## config.mk

```make
export PLATFORM = ihp-sg13g2
export DESIGN_NAME = bscan_cmd_bridge
export DESIGN_NICKNAME = d
export VERILOG_FILES = /design/src/rtl/bscan_pkg.sv /design/src/rtl/bscan_cmd_bridge.sv
export SDC_FILE = /design/constraint.sdc
export NUM_CORES = 1
export LEC_CHECK = 0
export ABC_AREA = 1
export ABC_CLOCK_PERIOD_IN_PS = 2600
export BUFFER_PORTS_ARGS = -buffer_cell sg13g2_buf_2
export CAP_MARGIN = 20
export CORE_UTILIZATION = 52
export CTS_BUF_LIST = sg13g2_buf_4
export DETAILED_ROUTE_END_ITERATION = 10
export PLACE_DENSITY = 0.78
export SLEW_MARGIN = 10
export SYNTH_ARGS = -nofsm -noshare
export SYNTH_HDL_FRONTEND = slang
export SYNTH_SLANG_ARGS = --single-unit
```

## constraint.sdc

```tcl
create_clock -name CLK -period 2.6 [get_ports CLK]
set_input_delay 0.26 -clock CLK [delete_from_list [all_inputs] [get_ports CLK]]
set_output_delay 0.26 -clock CLK [all_outputs]
set_load 0.03 [all_outputs]
```

## src/rtl/bscan_pkg.sv

```systemverilog
// Shared definitions for the BSCAN command bridge.
// Contents:
//   opcode_e      - command opcode carried in word bits [31:30]
//   state_e       - bridge FSM states
//   WRITE_ACK_TAG - tag byte placed at the top of a write acknowledge
//   ERR_TAG       - tag halfword placed at the top of a timeout error response
//   write_ack_word / err_word - response word builders
package bscan_pkg;

  typedef enum logic [1:0] {
    OP_NOP   = 2'b00,
    OP_WRITE = 2'b01,
    OP_READ  = 2'b10,
    OP_ID    = 2'b11
  } opcode_e;

  typedef enum logic [2:0] {
    ST_IDLE,
    ST_WDATA,
    ST_REQ,
    ST_WAIT,
    ST_SEND
  } state_e;

  localparam logic [7:0]  WRITE_ACK_TAG = 8'hA5;
  localparam logic [15:0] ERR_TAG       = 16'hDEAD;

  function automatic logic [31:0] write_ack_word(input logic [15:0] addr);
    return {WRITE_ACK_TAG, 8'h00, addr};
  endfunction

  function automatic logic [31:0] err_word(input logic [15:0] addr);
    return {ERR_TAG, addr};
  endfunction

endpackage

```

## src/rtl/bscan_cmd_bridge.sv

```systemverilog
// Command bridge between the JTAG BSCAN transport and the register bus.
// Decodes 32-bit command words (NOP / WRITE / READ / ID), runs each one as a
// single outstanding request/response on the register bus, and returns one
// response word per command.
// Ports:
//   CLK, nRST            - clock, synchronous active-low reset
//   cmd_enq__ENA/_v/RDY  - command words from the BSCAN capture stage
//   rsp_enq__ENA/_v/RDY  - response words back to the BSCAN shift-out stage
//   bus_req/_write/_addr/_wdata, bus_req_rdy - register bus request channel
//   bus_rsp, bus_rdata   - register bus response (single-cycle pulse)
// All outputs are registered.
module bscan_cmd_bridge
  import bscan_pkg::*;
#(
  parameter int          width     = 32,
  parameter int          addrWidth = 16,
  parameter int          timeout   = 255,
  parameter logic [31:0] bridgeId  = 32'h4A54_0001
) (
  input  logic                 CLK,
  input  logic                 nRST,
  input  logic                 cmd_enq__ENA,
  input  logic [width-1:0]     cmd_enq_v,
  output logic                 cmd_enq__RDY,
  output logic                 rsp_enq__ENA,
  output logic [width-1:0]     rsp_enq_v,
  input  logic                 rsp_enq__RDY,
  output logic                 bus_req,
  output logic                 bus_write,
  output logic [addrWidth-1:0] bus_addr,
  output logic [width-1:0]     bus_wdata,
  input  logic                 bus_req_rdy,
  input  logic                 bus_rsp,
  input  logic [width-1:0]     bus_rdata
);

  localparam logic [7:0] TIMEOUT_CNT = 8'(timeout);

  state_e               state_q, state_d;
  logic [7:0]           cnt_q, cnt_d;
  logic [addrWidth-1:0] addr_q, addr_d;
  logic                 write_q, write_d;
  logic [width-1:0]     wdata_q, wdata_d;
  logic [width-1:0]     rsp_q, rsp_d;
  logic                 cmd_rdy_q, bus_req_q, rsp_ena_q;

  opcode_e     op;
  logic        accept;
  logic [15:0] addr_ext;
  logic        unused_cmd_bits;

  assign op              = opcode_e'(cmd_enq_v[31:30]);
  assign accept          = cmd_enq__ENA & cmd_rdy_q;
  assign unused_cmd_bits = ^cmd_enq_v[29:16];

  // Latched address zero-extended to the 16-bit field used in responses.
  always_comb begin
    addr_ext                = '0;
    addr_ext[addrWidth-1:0] = addr_q;
  end

  always_comb begin
    state_d = state_q;
    cnt_d   = cnt_q;
    addr_d  = addr_q;
    write_d = write_q;
    wdata_d = wdata_q;
    rsp_d   = rsp_q;
    case (state_q)
      ST_IDLE: begin
        if (accept) begin
          case (op)
            OP_ID: begin
              rsp_d   = bridgeId;
              state_d = ST_SEND;
            end
            OP_READ: begin
              addr_d  = cmd_enq_v[addrWidth-1:0];
              write_d = 1'b0;
              wdata_d = '0;
              cnt_d   = '0;
              state_d = ST_REQ;
            end
            OP_WRITE: begin
              addr_d  = cmd_enq_v[addrWidth-1:0];
              write_d = 1'b1;
              state_d = ST_WDATA;
            end
            default: ;
          endcase
        end
      end
      // Any word accepted here is write data, never a command.
      ST_WDATA: begin
        if (accept) begin
          wdata_d = cmd_enq_v;
          cnt_d   = '0;
          state_d = ST_REQ;
        end
      end
      // A handshake wins over a timeout landing in the same cycle.
      ST_REQ: begin
        if (bus_req_rdy) begin
          cnt_d   = '0;
          state_d = ST_WAIT;
        end else if (cnt_q == TIMEOUT_CNT) begin
          rsp_d   = err_word(addr_ext);
          state_d = ST_SEND;
        end else begin
          cnt_d = cnt_q + 8'd1;
        end
      end
      ST_WAIT: begin
        if (bus_rsp) begin
          rsp_d   = write_q ? write_ack_word(addr_ext) : bus_rdata;
          state_d = ST_SEND;
        end else if (cnt_q == TIMEOUT_CNT) begin
          rsp_d   = err_word(addr_ext);
          state_d = ST_SEND;
        end else begin
          cnt_d = cnt_q + 8'd1;
        end
      end
      // Response word is cleared on hand-off so rsp_enq_v reads 0 when idle.
      ST_SEND: begin
        if (rsp_enq__RDY) begin
          rsp_d   = '0;
          state_d = ST_IDLE;
        end
      end
      default: state_d = ST_IDLE;
    endcase
  end

  // Handshake outputs are registered from the next state so they line up
  // with the state they describe.
  always_ff @(posedge CLK) begin
    if (!nRST) begin
      state_q   <= ST_IDLE;
      cnt_q     <= '0;
      addr_q    <= '0;
      write_q   <= 1'b0;
      wdata_q   <= '0;
      rsp_q     <= '0;
      cmd_rdy_q <= 1'b0;
      bus_req_q <= 1'b0;
      rsp_ena_q <= 1'b0;
    end else begin
      state_q   <= state_d;
      cnt_q     <= cnt_d;
      addr_q    <= addr_d;
      write_q   <= write_d;
      wdata_q   <= wdata_d;
      rsp_q     <= rsp_d;
      cmd_rdy_q <= (state_d == ST_IDLE) || (state_d == ST_WDATA);
      bus_req_q <= (state_d == ST_REQ);
      rsp_ena_q <= (state_d == ST_SEND);
    end
  end

  assign cmd_enq__RDY = cmd_rdy_q;
  assign rsp_enq__ENA = rsp_ena_q;
  assign rsp_enq_v    = rsp_q;
  assign bus_req      = bus_req_q;
  assign bus_write    = write_q;
  assign bus_addr     = addr_q;
  assign bus_wdata    = wdata_q;

endmodule

```

# After elaboration in Yosys (flattened, before gate mapping)
# Cells that the tools add are included.
# classes
add_sub_neg	1
n_eq_ne	18
mux	28
bitwise_logic	1
reduce_logical	13
# op_table
operator	count
$mux 32	10
$pmux 32 s4	1
$pmux 32 s2	1
$mux 8	6
$pmux 8 s4	1
$mux 3	6
$pmux 3 s5	1
$ne 2x2->1 const B	5
$reduce_and 5->1	2
$eq 3x2->1 const B	3
$pmux 3 s3	1
$add 8x1->8 const B	1
$eq 8x8->1 const B	1
$reduce_bool 4->1	2
$eq 3x1->1 const B	2
$eq 3x3->1 const B	2
$logic_not 3->1	2
$reduce_and 3->1	2
$eq 2x2->1 const B	2
$ne 2x1->1 const B	2
$reduce_and 4->1	1
$reduce_bool 2->1	2
$eq 2x1->1 const B	1
$pmux 1 s2	1
other kinds (3)	3
# totals
reg_bits	95
out_inout_bits	84
wordCells	70

# Logic depth before layout (Yosys ltp)
# Gate-level depths: netlist of the first run.
# logic_depth
word_depth	6
mapped_depth	12
depth_no_buf	10

# Worst setup path before layout of the first run
# Ideal clock, no wire load.
# synth_timing
kind	flip-flop to flip-flop
from	register, netlist name rsp_enq__ENA
to	register rsp_q[2] (netlist: rsp_enq_v[2])
setup_time_ps	120
arrival_time_ps	1044
t_required_ps	2480
setup_slack_ps	1436
stages_incl_launch_ff	12
path_buffers	2
period_less_slack_ps	1164
path_cell_list	dfrbpq_1 -> nor2_2 -> nand2_2 -> nand2b_2 -> nand2_1 -> nor2_2 -> buf_8 -> buf_8 -> nand3_1 -> nand2_1 -> nor2_1 -> nor2b_1
# synth_rtl
element	line	source
end signal, assigned	bscan_cmd_bridge.sv:154	rsp_q <= rsp_d;
end, declared	bscan_cmd_bridge.sv:44	logic [width-1:0] rsp_q, rsp_d;

# Worst setup path after layout of the first run
# layout_timing
from	register state_q[0]
to	register rsp_q[10] (netlist: rsp_enq_v[10])
# layout_via
elab_chain_cells	3
# layout_lines
element	line	source
start, declared	bscan_cmd_bridge.sv:39	state_e state_q, state_d;
start signal, assigned	bscan_cmd_bridge.sv:149	state_q <= state_d;
$eq 3x3->1, or another cell as far along	bscan_cmd_bridge.sv:69	case (state_q)
$reduce_bool 4->1 (no line), or another cell as far along	n/a	
$reduce_and 5->1 (no line)	n/a	
# Several ways; a longest one is shown, not always the timed one.
# A chain may end at the register's enable or synchronous reset.

==> results of run 1 <==
area by class of cell:
| type | count | area (sq um) |
|---|---|---|
| flip-flops and latches | 94 | 4605 |
| inverters | 73 | 413.7 |
| clock inverters | 2 | 10.89 |
| clock buffers | 17 | 246.8 |
| fillers | 910 | 5724 |
| repair buffers | 204 | 1758 |
| tie cells | 94 | 682.2 |
| multi-input cells | 414 | 3585 |
power breakdown:
| group | total [mW] | internal, mW | switching (mW) |
|---|---|---|---|
| Clock | 0.555 | 0.241 | 0.314 |
| Sequential | 2.03 | 2.01 | 0.0251 |
| Combinational | 0.328 | 0.111 | 0.216 |
metal layers:
| layer | part of all wire, % | routed length, um | up-vias |
|---|---|---|---|
| Metal4 | 2.5 | 505 | 0 |
| Metal2 | 56 | 11110 | 2092 |
| Metal1 | - | - | 2542 |
| Metal5 | 0 | 0 | - |
| Metal3 | 41 | 8209 | 102 |
sequential cells by signal, summed over array words and instances (netlist names):
register      flops
bus_wdata        32
rsp_enq_v        32
bus_addr         16
cnt_q             8
state_q           2
bus_req           1
bus_write         1
cmd_enq__RDY      1
rsp_enq__ENA      1
worst paths after layout:
kind,endpoint,cells after the start
worst min-delay path,bus_addr[11]$_SDFFE_PN0P_,3
worst min register to register,rsp_enq_v[20]$_SDFFE_PN0P_,2
worst max-delay path,rsp_enq_v[10]$_SDFFE_PN0P_,14
worst max register to register,rsp_enq_v[10]$_SDFFE_PN0P_,14
critical path: stages, from the launching register on:
cell and delay, ns:
dfrbpq_1 0.25, inv_4 0.05, buf_1 0.14, nand2_1 0.07, nand2_2 0.08, nand2b_2 0.04, nand2_1 0.06, nor2_2 0.13
buf_1 0.18, buf_1 0.17, buf_1 0.18, nand3_1 0.12, nand2_1 0.06, nor2_1 0.04, nor2b_1 0.05
stage by stage:
step	hold slack, ns	total power [mW]
after floorplan	0.2811	2.303
after global placement	0.2895	2.375
after detailed placement	0.3054	2.384
after CTS	0.1242	2.929
after global routing	0.09885	3.028
final	0.1360	2.915
cells in the mapped netlist (4+ instances only):
master / number
nand2_2: 6
a21oi_1: 81
o21ai_1: 38
nand3_1: 29
buf_8: 17
nand2b_1: 5
a22oi_1: 32
inv_1: 68
nor2_2: 4
nor2_1: 99
nor2b_1: 22
buf_4: 4
buf_2: 4
buf_1: 16
dfrbpq_1: 94
nand2_1: 75
cell families after synthesis:
logic type / count (synthesis) / share of synthesized area, %
other: 1 / 0.07870
buffers and inverters: 114 / 11.12
AND/OR/NAND/NOR: 258 / 22.65
AO/OA/AOI/OAI: 153 / 15.75
XOR/XNOR: 3 / 0.4722
flip-flops: 94 / 49.94
==> metrics.md, run 1 <==
| Metric | Value |
|---|---|
| Outcome | `complete, but fails checks` |
| Failing checks | `max-fanout violations` |
| Area leader, netlist | `dfrbpq_1` |
| Well Taps | `0` |
| Hold crit path type | `primary input to flip-flop` |
| Crit path max fanout | `8` |
| Cts hold-fix bufs | `0` |
| Non-Filler Instances | `between 800 and 900` |
| All-layer global routing usage | `9.577%` |
| Max-fanout violation count | `1` |
| Insertion delay to the later sink of the worst-skew pair | `between 0.2 and 0.3 ns` |
| Nets | `968` |
| Pleak | `between 400 and 500 nW` |
| Initial antenna violation count | `0` |
| GR Util Metal4 | `less than 1%` |
| Final setup viols | `0` |
| Register area share after synthesis | `between 40% and 50%` |
| Unique masters post-synth | `31` |
| Fin. max-slew vios | `0` |
| Flop-to-flop setup slack | `between 0.8 and 0.9 ns` |
| Metal2 Use GR | `between 20% and 30%` |
| Proportion of layout cells with a drive suffix above 1 | `21.05%` |
| IO Port Bufs | `153` |
| Tmin final | `1.740 ns` |
| CTS tree | `built` |
| Remaining DRCs | `0` |
| Antenna-violating nets left | `0` |
| Commonest non-fill, non-tap cell in the layout | `buf_2` |
| Worst R2R Start | `state_q[0]$_SDFF_PN0_` |
| Clock sinks | `94` |
| Placed Cells | `879` |
| Vias after detailed routing | `around 4.7k` |
| Worst-path clk slew | `0.05 ns` |
| Critical path startpoint | `state_q[0]$_SDFF_PN0_` |
| Setup_tns | `0 ns` |
| Main synth FF type | `dfrbpq_1` |
| H-tree level count | `4` |
| Warnings, synthesis | `1` |
| Antenna fix cells | `0` |
| Final clock skew | `about 0.0076 ns` |
| Most frequent cells in the layout | `buf_2 (153), nor2_1 (99), dfrbpq_1 (94), tiehi (94), a21oi_1 (81)` |
| Largest net degree at the start of global routing | `17` |
| WL final | `19830 um` |
| Max VDD drop | `between 4 and 5 mV` |
| Row Count | `34` |
| Final core utilization | `66.38%` |
| IO Count | `154` |
| Worst Path Required | `2.77 ns` |
| DR pass1 iterations | `4` |
| Worst-Margin Slew | `roughly 0.43 ns` |
| Most crowded layer after global routing | `Metal2` |
| Final WS setup | `0.8603 ns` |
| Pre-CTS setup slack | `0.8988 ns` |
| DP Area | `11040 sq um` |
| GPL Wtd Cong | `0.5493` |
| RSZ-0062 raised after global routing | `false` |
| FMAX | `0.5748 GHz` |
| Total die area | `28280 sq um` |
| Global-route wire length before repair | `31290 um` |
| Hold Startpoint | `cmd_enq_v[11]` |
| Initial Util | `between 50 and 60%` |
| Final Cell Area | `11300 sq um` |
| Worst slew margin | `82.87%` |
| PwrDens | `257.9 nW/um^2` |
| Iter 0 DRT Violations | `between 200 and 250` |
| Cell area after synthesis | `9223 sq um` |
| DP HPWL | `16390 um` |
| GRT overflow | `0` |
| Die X | `168.2 um` |
| Endpoint class of the critical path | `flip-flop` |
| Setup Crit Path Kind | `flip-flop to flip-flop` |
| Syn avg cell area | `14.80 sq um` |
| Post-CTS Setup Repair Bufs | `0` |
| Post-Synthesis Cells | `a little over 600` |
| Arr. time, crit path | `1.91 ns` |
| Die height | `168.2 um` |
| GR Util Metal3 | `13.92%` |
| CTS Root Cell | `buf_4` |
| Max Cap Violations | `0` |
| Tcrit/Tclk final | `66.91%` |
| Routed len/inst | `22.08 um` |
| Fin. Hold Viols | `0` |
| Critical Path Start Type | `flip-flop` |
| Synthesis-stage register bit count | `94` |
| Yosys top cell area share | `49.94%` |
| Max Root-Sink Buffers | `2` |
| TritonCTS Buffers | `17` |
| Post-DR vias/cell | `5.274` |
| Syn-to-layout area delta | `22.55%` |
| Post_cts resized | `0` |
| Top post-synthesis cells by area | `dfrbpq_1 (50%), a21oi_1 (8.0%), nor2_1 (7.8%), nand2_1 (5.9%), buf_8 (4.3%)` |
| Core box area | `between 15000 and 20000 sq um` |
| Vias in the first global route | `around 4.9k` |
No activity file was read; power rests on OpenSTA's default activity.
==> inputs of run 2 (changes only) <==
--- a/config.mk
+++ b/config.mk
@@ -6,13 +6,13 @@
 export NUM_CORES = 1
 export LEC_CHECK = 0
 export ABC_AREA = 1
-export ABC_CLOCK_PERIOD_IN_PS = 2600
+export ABC_CLOCK_PERIOD_IN_PS = 1550
 export BUFFER_PORTS_ARGS = -buffer_cell sg13g2_buf_2
 export CAP_MARGIN = 20
-export CORE_UTILIZATION = 52
+export CORE_UTILIZATION = 49
 export CTS_BUF_LIST = sg13g2_buf_4
 export DETAILED_ROUTE_END_ITERATION = 10
-export PLACE_DENSITY = 0.78
+export PLACE_DENSITY = 0.77
 export SLEW_MARGIN = 10
 export SYNTH_ARGS = -nofsm -noshare
 export SYNTH_HDL_FRONTEND = slang
==> constraint.sdc (replaced) <==
create_clock -name CLK -period 1.55 [get_ports CLK]
set_input_delay 0.155 -clock CLK [delete_from_list [all_inputs] [get_ports CLK]]
set_output_delay 0.155 -clock CLK [all_outputs]
set_load 0.03 [all_outputs]
==> metrics.md, run 2 (synthesis results as in run 1) <==
| Metric | Value |
|---|---|
| Outcome | `complete, but fails checks` |
| Failing checks | `max-fanout violations` |
| GRT overflow | `0` |
| Post-CTS Setup Repair Bufs | `0` |
| Metal4 Wirelength | `723 um` |
| Slowest-stage cell, CP | `dfrbpq_1` |
| Critical path buffer and inverter count | `2` |
| Delay-heaviest family, CP | `simple AND/OR/NAND/NOR gates` |
| CTS Root Cell | `buf_4` |
| Arr. time, crit path | `1.61 ns` |
| Die height | `172.2 um` |
| Total die area | `29650 sq um` |
| Final clock skew | `0.01051 ns` |
| GPL Wtd Cong | `between 0.5 and 0.6` |
| Nets | `980` |
| Max Cap Violations | `0` |
| Largest net degree at the start of global routing | `17` |
| IO Port Bufs | `153` |
| Syn-to-layout area delta | `24.49%` |
| WL final | `20510 um` |
| Max VDD drop | `7.630 mV` |
| All-layer global routing usage | `9.408%` |
| Routed len/inst | `22.54 um` |
| R2R Path End | `rsp_enq_v[12]$_SDFFE_PN0P_` |
| Fin. max-slew vios | `0` |
| FMAX | `0.6929 GHz` |
| IO Count | `154` |
| Metal3 routed WL | `8757 um` |
| Max Root-Sink Buffers | `2` |
| Non-Filler Instances | `910` |
| Final core utilization | `63.44%` |
| Multi-input gate area | `~3600 sq um` |
| Clock sinks | `94` |
| RSZ-0062 raised after global routing | `false` |
| Post-DR vias/cell | `5.273` |
| Worst R2R Start | `rsp_enq__ENA$_SDFF_PN0_` |
| Filler Cell Count | `979` |
| WL Metal2 | `11030 um` |
| Pleak | `466.3 nW` |
| Die X | `172.2 um` |
| Worst R2R Path Depth | `11` |
| Final Cell Area | `11480 sq um` |
| Worst-path clk slew | `0.05 ns` |
| H-tree level count | `4` |
| Critical Path Start Type | `flip-flop` |
| Insertion delay to the later sink of the worst-skew pair | `roughly 0.29 ns` |
| Hold crit path type | `primary input to flip-flop` |
| Slowest stage delay, CP | `between 0.2 and 0.3 ns` |
| PwrDens | `roughly 430 nW/um^2` |
| Tcrit/Tclk final | `93.12%` |
| Post_cts resized | `0` |
| Final setup viols | `0` |
| TritonCTS Buffers | `17` |
| Global-route wire length before repair | `roughly 32000 um` |
| Hold Path Depth | `3` |
| Row Count | `35` |
| Worst slew margin | `a little over four fifths` |
| Final WS setup | `0.1067 ns` |
| Initial Util | `50.96%` |
| Setup Crit Path Kind | `flip-flop to flip-flop` |
| CTS tree | `built` |
| Proportion of layout cells with a drive suffix above 1 | `approximately 22%` |
| Most frequent cells in the layout | `buf_2 (159), nor2_1 (99), dfrbpq_1 (94), tiehi (94), a21oi_1 (81)` |
| Remaining DRCs | `0` |
| Commonest non-fill, non-tap cell in the layout | `buf_2` |
| Register area | `4605 sq um` |
| Iter 0 DRT Violations | `approximately 260` |
| CP cell instances | `nor2_2 > nand2_2 > nand2b_2 > nand2_1 > nor2_2 > buf_8 > buf_2 > nand3_1 > nand2_1 > nor2_1 > nor2b_1` |
| Vias in the first global route | `4887` |
| DP HPWL | `17240 um` |
| Pre-CTS setup slack | `0.1560 ns` |
| Tot Pwr | `4.931 mW` |
| Placed Cells | `891` |
| Setup_tns | `0 ns` |
| Antenna-violating nets left | `0` |
| Well Taps | `0` |
| Min-Delay Endpoint | `bus_addr[11]$_SDFFE_PN0P_` |
| Worst-Margin Slew | `0.3878 ns` |
| Flop-to-flop setup slack | `0.11 ns` |
| Hold_ws | `0.03676 ns` |
| Max-fanout violation count | `1` |
| Endpoint class of the critical path | `flip-flop` |
| Critical path startpoint | `rsp_enq__ENA$_SDFF_PN0_` |
| Tmin final | `1.443 ns` |
| Fin. Hold Viols | `0` |
| Vias after detailed routing | `4798` |
| Cts hold-fix bufs | `0` |
| Crit path max fanout | `8` |
| Hold Startpoint | `cmd_enq_v[11]` |
| Antenna fix cells | `0` |
| Core box area | `18100 sq um` |
| Initial antenna violation count | `0` |
| Worst Path Required | `1.72 ns` |
| DR pass1 iterations | `5` |
| DP Area | `11220 sq um` |
[run 2: cell types whose count changed in the layout (fill, tap and decap cells not counted), sizes merged]
cell	previous run	this run
buf	221	233
[run 2: area by class of cell]
| class | count | share of cell area [%] |
|---|---|---|
| multi-input cells | 414 | 31.23 |
| clock inverters | 2 | 0.09482 |
| repair buffers | 216 | 16.88 |
| clock buffers | 17 | 2.149 |
| inverters | 73 | 3.603 |
| tie cells | 94 | 5.942 |
| flip-flops and latches | 94 | 40.11 |
[run 2: metal layers]
metal | GRT usage [%] | vias up | part of all wire, %
Metal2 | 24.13 | 2113 | 54
Metal4 | 0.1687 | 0 | 3.5
Metal5 | 0 | - | 0
Metal3 | 14.38 | 119 | 43
Metal1 | - | 2566 | -
[run 2: worst register-to-register path, stage delays in order (launching register included)]
cell and delay (ns):
dfrbpq_1 0.25, nor2_2 0.16, nand2_2 0.11, nand2b_2 0.04, nand2_1 0.07, nor2_2 0.18, buf_8 0.14, buf_2 0.12
nand3_1 0.10, nand2_1 0.06, nor2_1 0.05, nor2b_1 0.05
[run 2: worst max path at each step]
stage	slack (ns)	cells after the start	to
6_report	0.11	11	rsp_enq_v[12]$_SDFFE_PN0P_
2_1_floorplan	0.39	11	rsp_enq_v[2]$_SDFFE_PN0P_
3_5_place_dp	0.16	11	rsp_enq_v[12]$_SDFFE_PN0P_
3_3_place_gp	0.22	10	bus_wdata[13]$_SDFFE_PN0P_
4_1_cts	0.14	11	rsp_enq_v[12]$_SDFFE_PN0P_
5_1_grt	0.01	11	rsp_enq_v[12]$_SDFFE_PN0P_
[run 2: where the power goes]
part           internal, mW  switching, mW  total [mW]
combinational         0.218          0.379       0.597
sequential             3.37         0.0425        3.41
clock                 0.405          0.520       0.925
total                  3.99          0.941        4.93
==> inputs of run 3 (changes only) <==
--- a/config.mk
+++ b/config.mk
@@ -11,8 +11,10 @@
 export CAP_MARGIN = 20
 export CORE_UTILIZATION = 49
 export CTS_BUF_LIST = sg13g2_buf_4
+export CTS_CLUSTER_DIAMETER = 50
 export DETAILED_ROUTE_END_ITERATION = 10
 export PLACE_DENSITY = 0.77
+export RECOVER_POWER = 50
 export SLEW_MARGIN = 10
 export SYNTH_ARGS = -nofsm -noshare
 export SYNTH_HDL_FRONTEND = slang
==> metrics.md, run 3 (synthesis results as in run 1) <==
| Metric | Value |
|---|---|
| Outcome | `complete, but fails checks` |
| TritonCTS Buffers | `17` |
| IO Port Bufs | `about 150` |
| Tot Pwr | `4.920 mW` |
| Setup_tns | `0 ns` |
| Hold Path Depth | `3` |
| Total die area | `29650 sq um` |
| Initial antenna violation count | `0` |
| DP Area | `11220 sq um` |
| Antenna-violating nets left | `0` |
| Iter 0 DRT Violations | `255` |
| Worst Path Required | `about 1.7 ns` |
| Failing checks | `max-fanout violations` |
| Insertion delay to the later sink of the worst-skew pair | `roughly 0.29 ns` |
| Post-DR vias/cell | `5.265` |
| Endpoint class of the critical path | `flip-flop` |
| Cell-internal power | `3.976 mW` |
| Final Cell Area | `11320 sq um` |
| Post-CTS Setup Repair Bufs | `0` |
| Pleak | `465.9 nW` |
| Tmin final | `1.433 ns` |
| Final setup viols | `0` |
| Sequential power share | `69.3%` |
| Syn-to-layout area delta | `22.76%` |
| Clock sinks | `94` |
| Die height | `~170 um` |
| Hold crit path type | `primary input to flip-flop` |
| Combinational Power Share | `11.9%` |
| Tcrit/Tclk final | `between 90% and 100%` |
| Remaining DRCs | `0` |
| Psw | `approximately 940 uW` |
| Max-fanout violation count | `1` |
| Worst R2R Path Depth | `11` |
| Routed len/inst | `22.47 um` |
| Max VDD drop | `around 9.8 mV` |
| Sw frac | `19.19%` |
| Worst slew margin | `84.09%` |
| Register area | `4605 sq um` |
| DP HPWL | `17240 um` |
| Arr. time, crit path | `1.60 ns` |
| Commonest non-fill, non-tap cell in the layout | `buf_1` |
| Placed Cells | `891` |
| Most frequent cells in the layout | `buf_1 (136), nor2_1 (101), dfrbpq_1 (94), tiehi (94), a21oi_1 (81)` |
| Initial Util | `50.96%` |
| Final clock skew | `0.009892 ns` |
| Vias after detailed routing | `about 4.8k` |
| Critical Path Start Type | `flip-flop` |
| GPL Wtd Cong | `0.5515` |
| Post_cts resized | `0` |
| PwrDens | `434.6 nW/um^2` |
| Antenna fix cells | `0` |
| Crit path max fanout | `8` |
| Final WS setup | `0.1172 ns` |
| Worst-Margin Slew | `0.3988 ns` |
| Max Root-Sink Buffers | `2` |
| Filler Cell Count | `1015` |
| H-tree level count | `4` |
| IO Count | `154` |
| Fin. max-slew vios | `0` |
| Global-route wire length before repair | `roughly 32000 um` |
| Multi-input gate area | `3578 sq um` |
| Nets | `approximately 1000` |
| Well Taps | `0` |
| CTS Root Cell | `buf_4` |
| Worst-path clk slew | `0.05 ns` |
| Final core utilization | `a little over three fifths` |
| Core box area | `18100 sq um` |
| WL final | `approximately 20000 um` |
| DR pass1 iterations | `4` |
| Fin. Hold Viols | `0` |
| GRT overflow | `0` |
| Largest net degree at the start of global routing | `17` |
| All-layer global routing usage | `9.408%` |
| RSZ-0062 raised after global routing | `false` |
| CTS tree | `built` |
| Clock group share of total power | `18.9%` |
| Cts hold-fix bufs | `0` |
| Max Cap Violations | `0` |
| Die X | `172.2 um` |
| Setup Crit Path Kind | `flip-flop to flip-flop` |
| Hold_ws | `between 0.03 and 0.04 ns` |
| Row Count | `35` |
| Vias in the first global route | `4887` |
| FMAX | `between 0.6 and 0.7 GHz` |
| Non-Filler Instances | `910` |
| Proportion of layout cells with a drive suffix above 1 | `12.53%` |
| Pre-CTS setup slack | `0.1560 ns` |
[run 3: final timing paths]
kind,from,to,slack (ns)
max,rsp_enq__ENA$_SDFF_PN0_,rsp_enq_v[12]$_SDFFE_PN0P_,0.12
min,cmd_enq_v[11],bus_addr[11]$_SDFFE_PN0P_,0.04
max reg2reg,rsp_enq__ENA$_SDFF_PN0_,rsp_enq_v[12]$_SDFFE_PN0P_,0.12
min reg2reg,rsp_enq_v[20]$_SDFFE_PN0P_,rsp_enq_v[20]$_SDFFE_PN0P_,0.31
[run 3: per-layer routing]
metal	up-vias	wire length (um)	global-route usage, %	share of wire (%)
Metal5	-	0	0	0
Metal4	0	596	0.1687	2.9
Metal3	103	8743	14.38	43
Metal2	2119	11110	24.13	54
Metal1	2569	-	-	-
[run 3: critical path, stage by stage (launching register included)]
cell,delay [ns]
dfrbpq_1,0.24
nor2_2,0.16
nand2_2,0.10
nand2b_2,0.04
nand2_1,0.07
nor2_2,0.18
buf_8,0.14
buf_2,0.12
nand3_1,0.10
nand2_1,0.07
nor2_1,0.05
nor2b_1,0.05
[run 3: area by class of cell]
type | instances | area share, %
Sequential cell | 94 | 40.67
Clock inverter | 2 | 0.09615
Timing Repair Buffer | 216 | 15.77
Multi-Input combinational cell | 414 | 31.60
Clock buffer | 17 | 2.179
Tie cell | 94 | 6.026
Inverter | 73 | 3.654
[run 3: power groups by stage]
stage | logic (mW) | registers (mW) | clock network [mW]
after floorplan | 0.359 | 3.50 | 0
after global placement | 0.576 | 3.45 | 0
after detailed placement | 0.590 | 3.46 | 0
after CTS | 0.591 | 3.41 | 0.956
after global routing | 0.643 | 3.41 | 1.04
final | 0.584 | 3.41 | 0.929
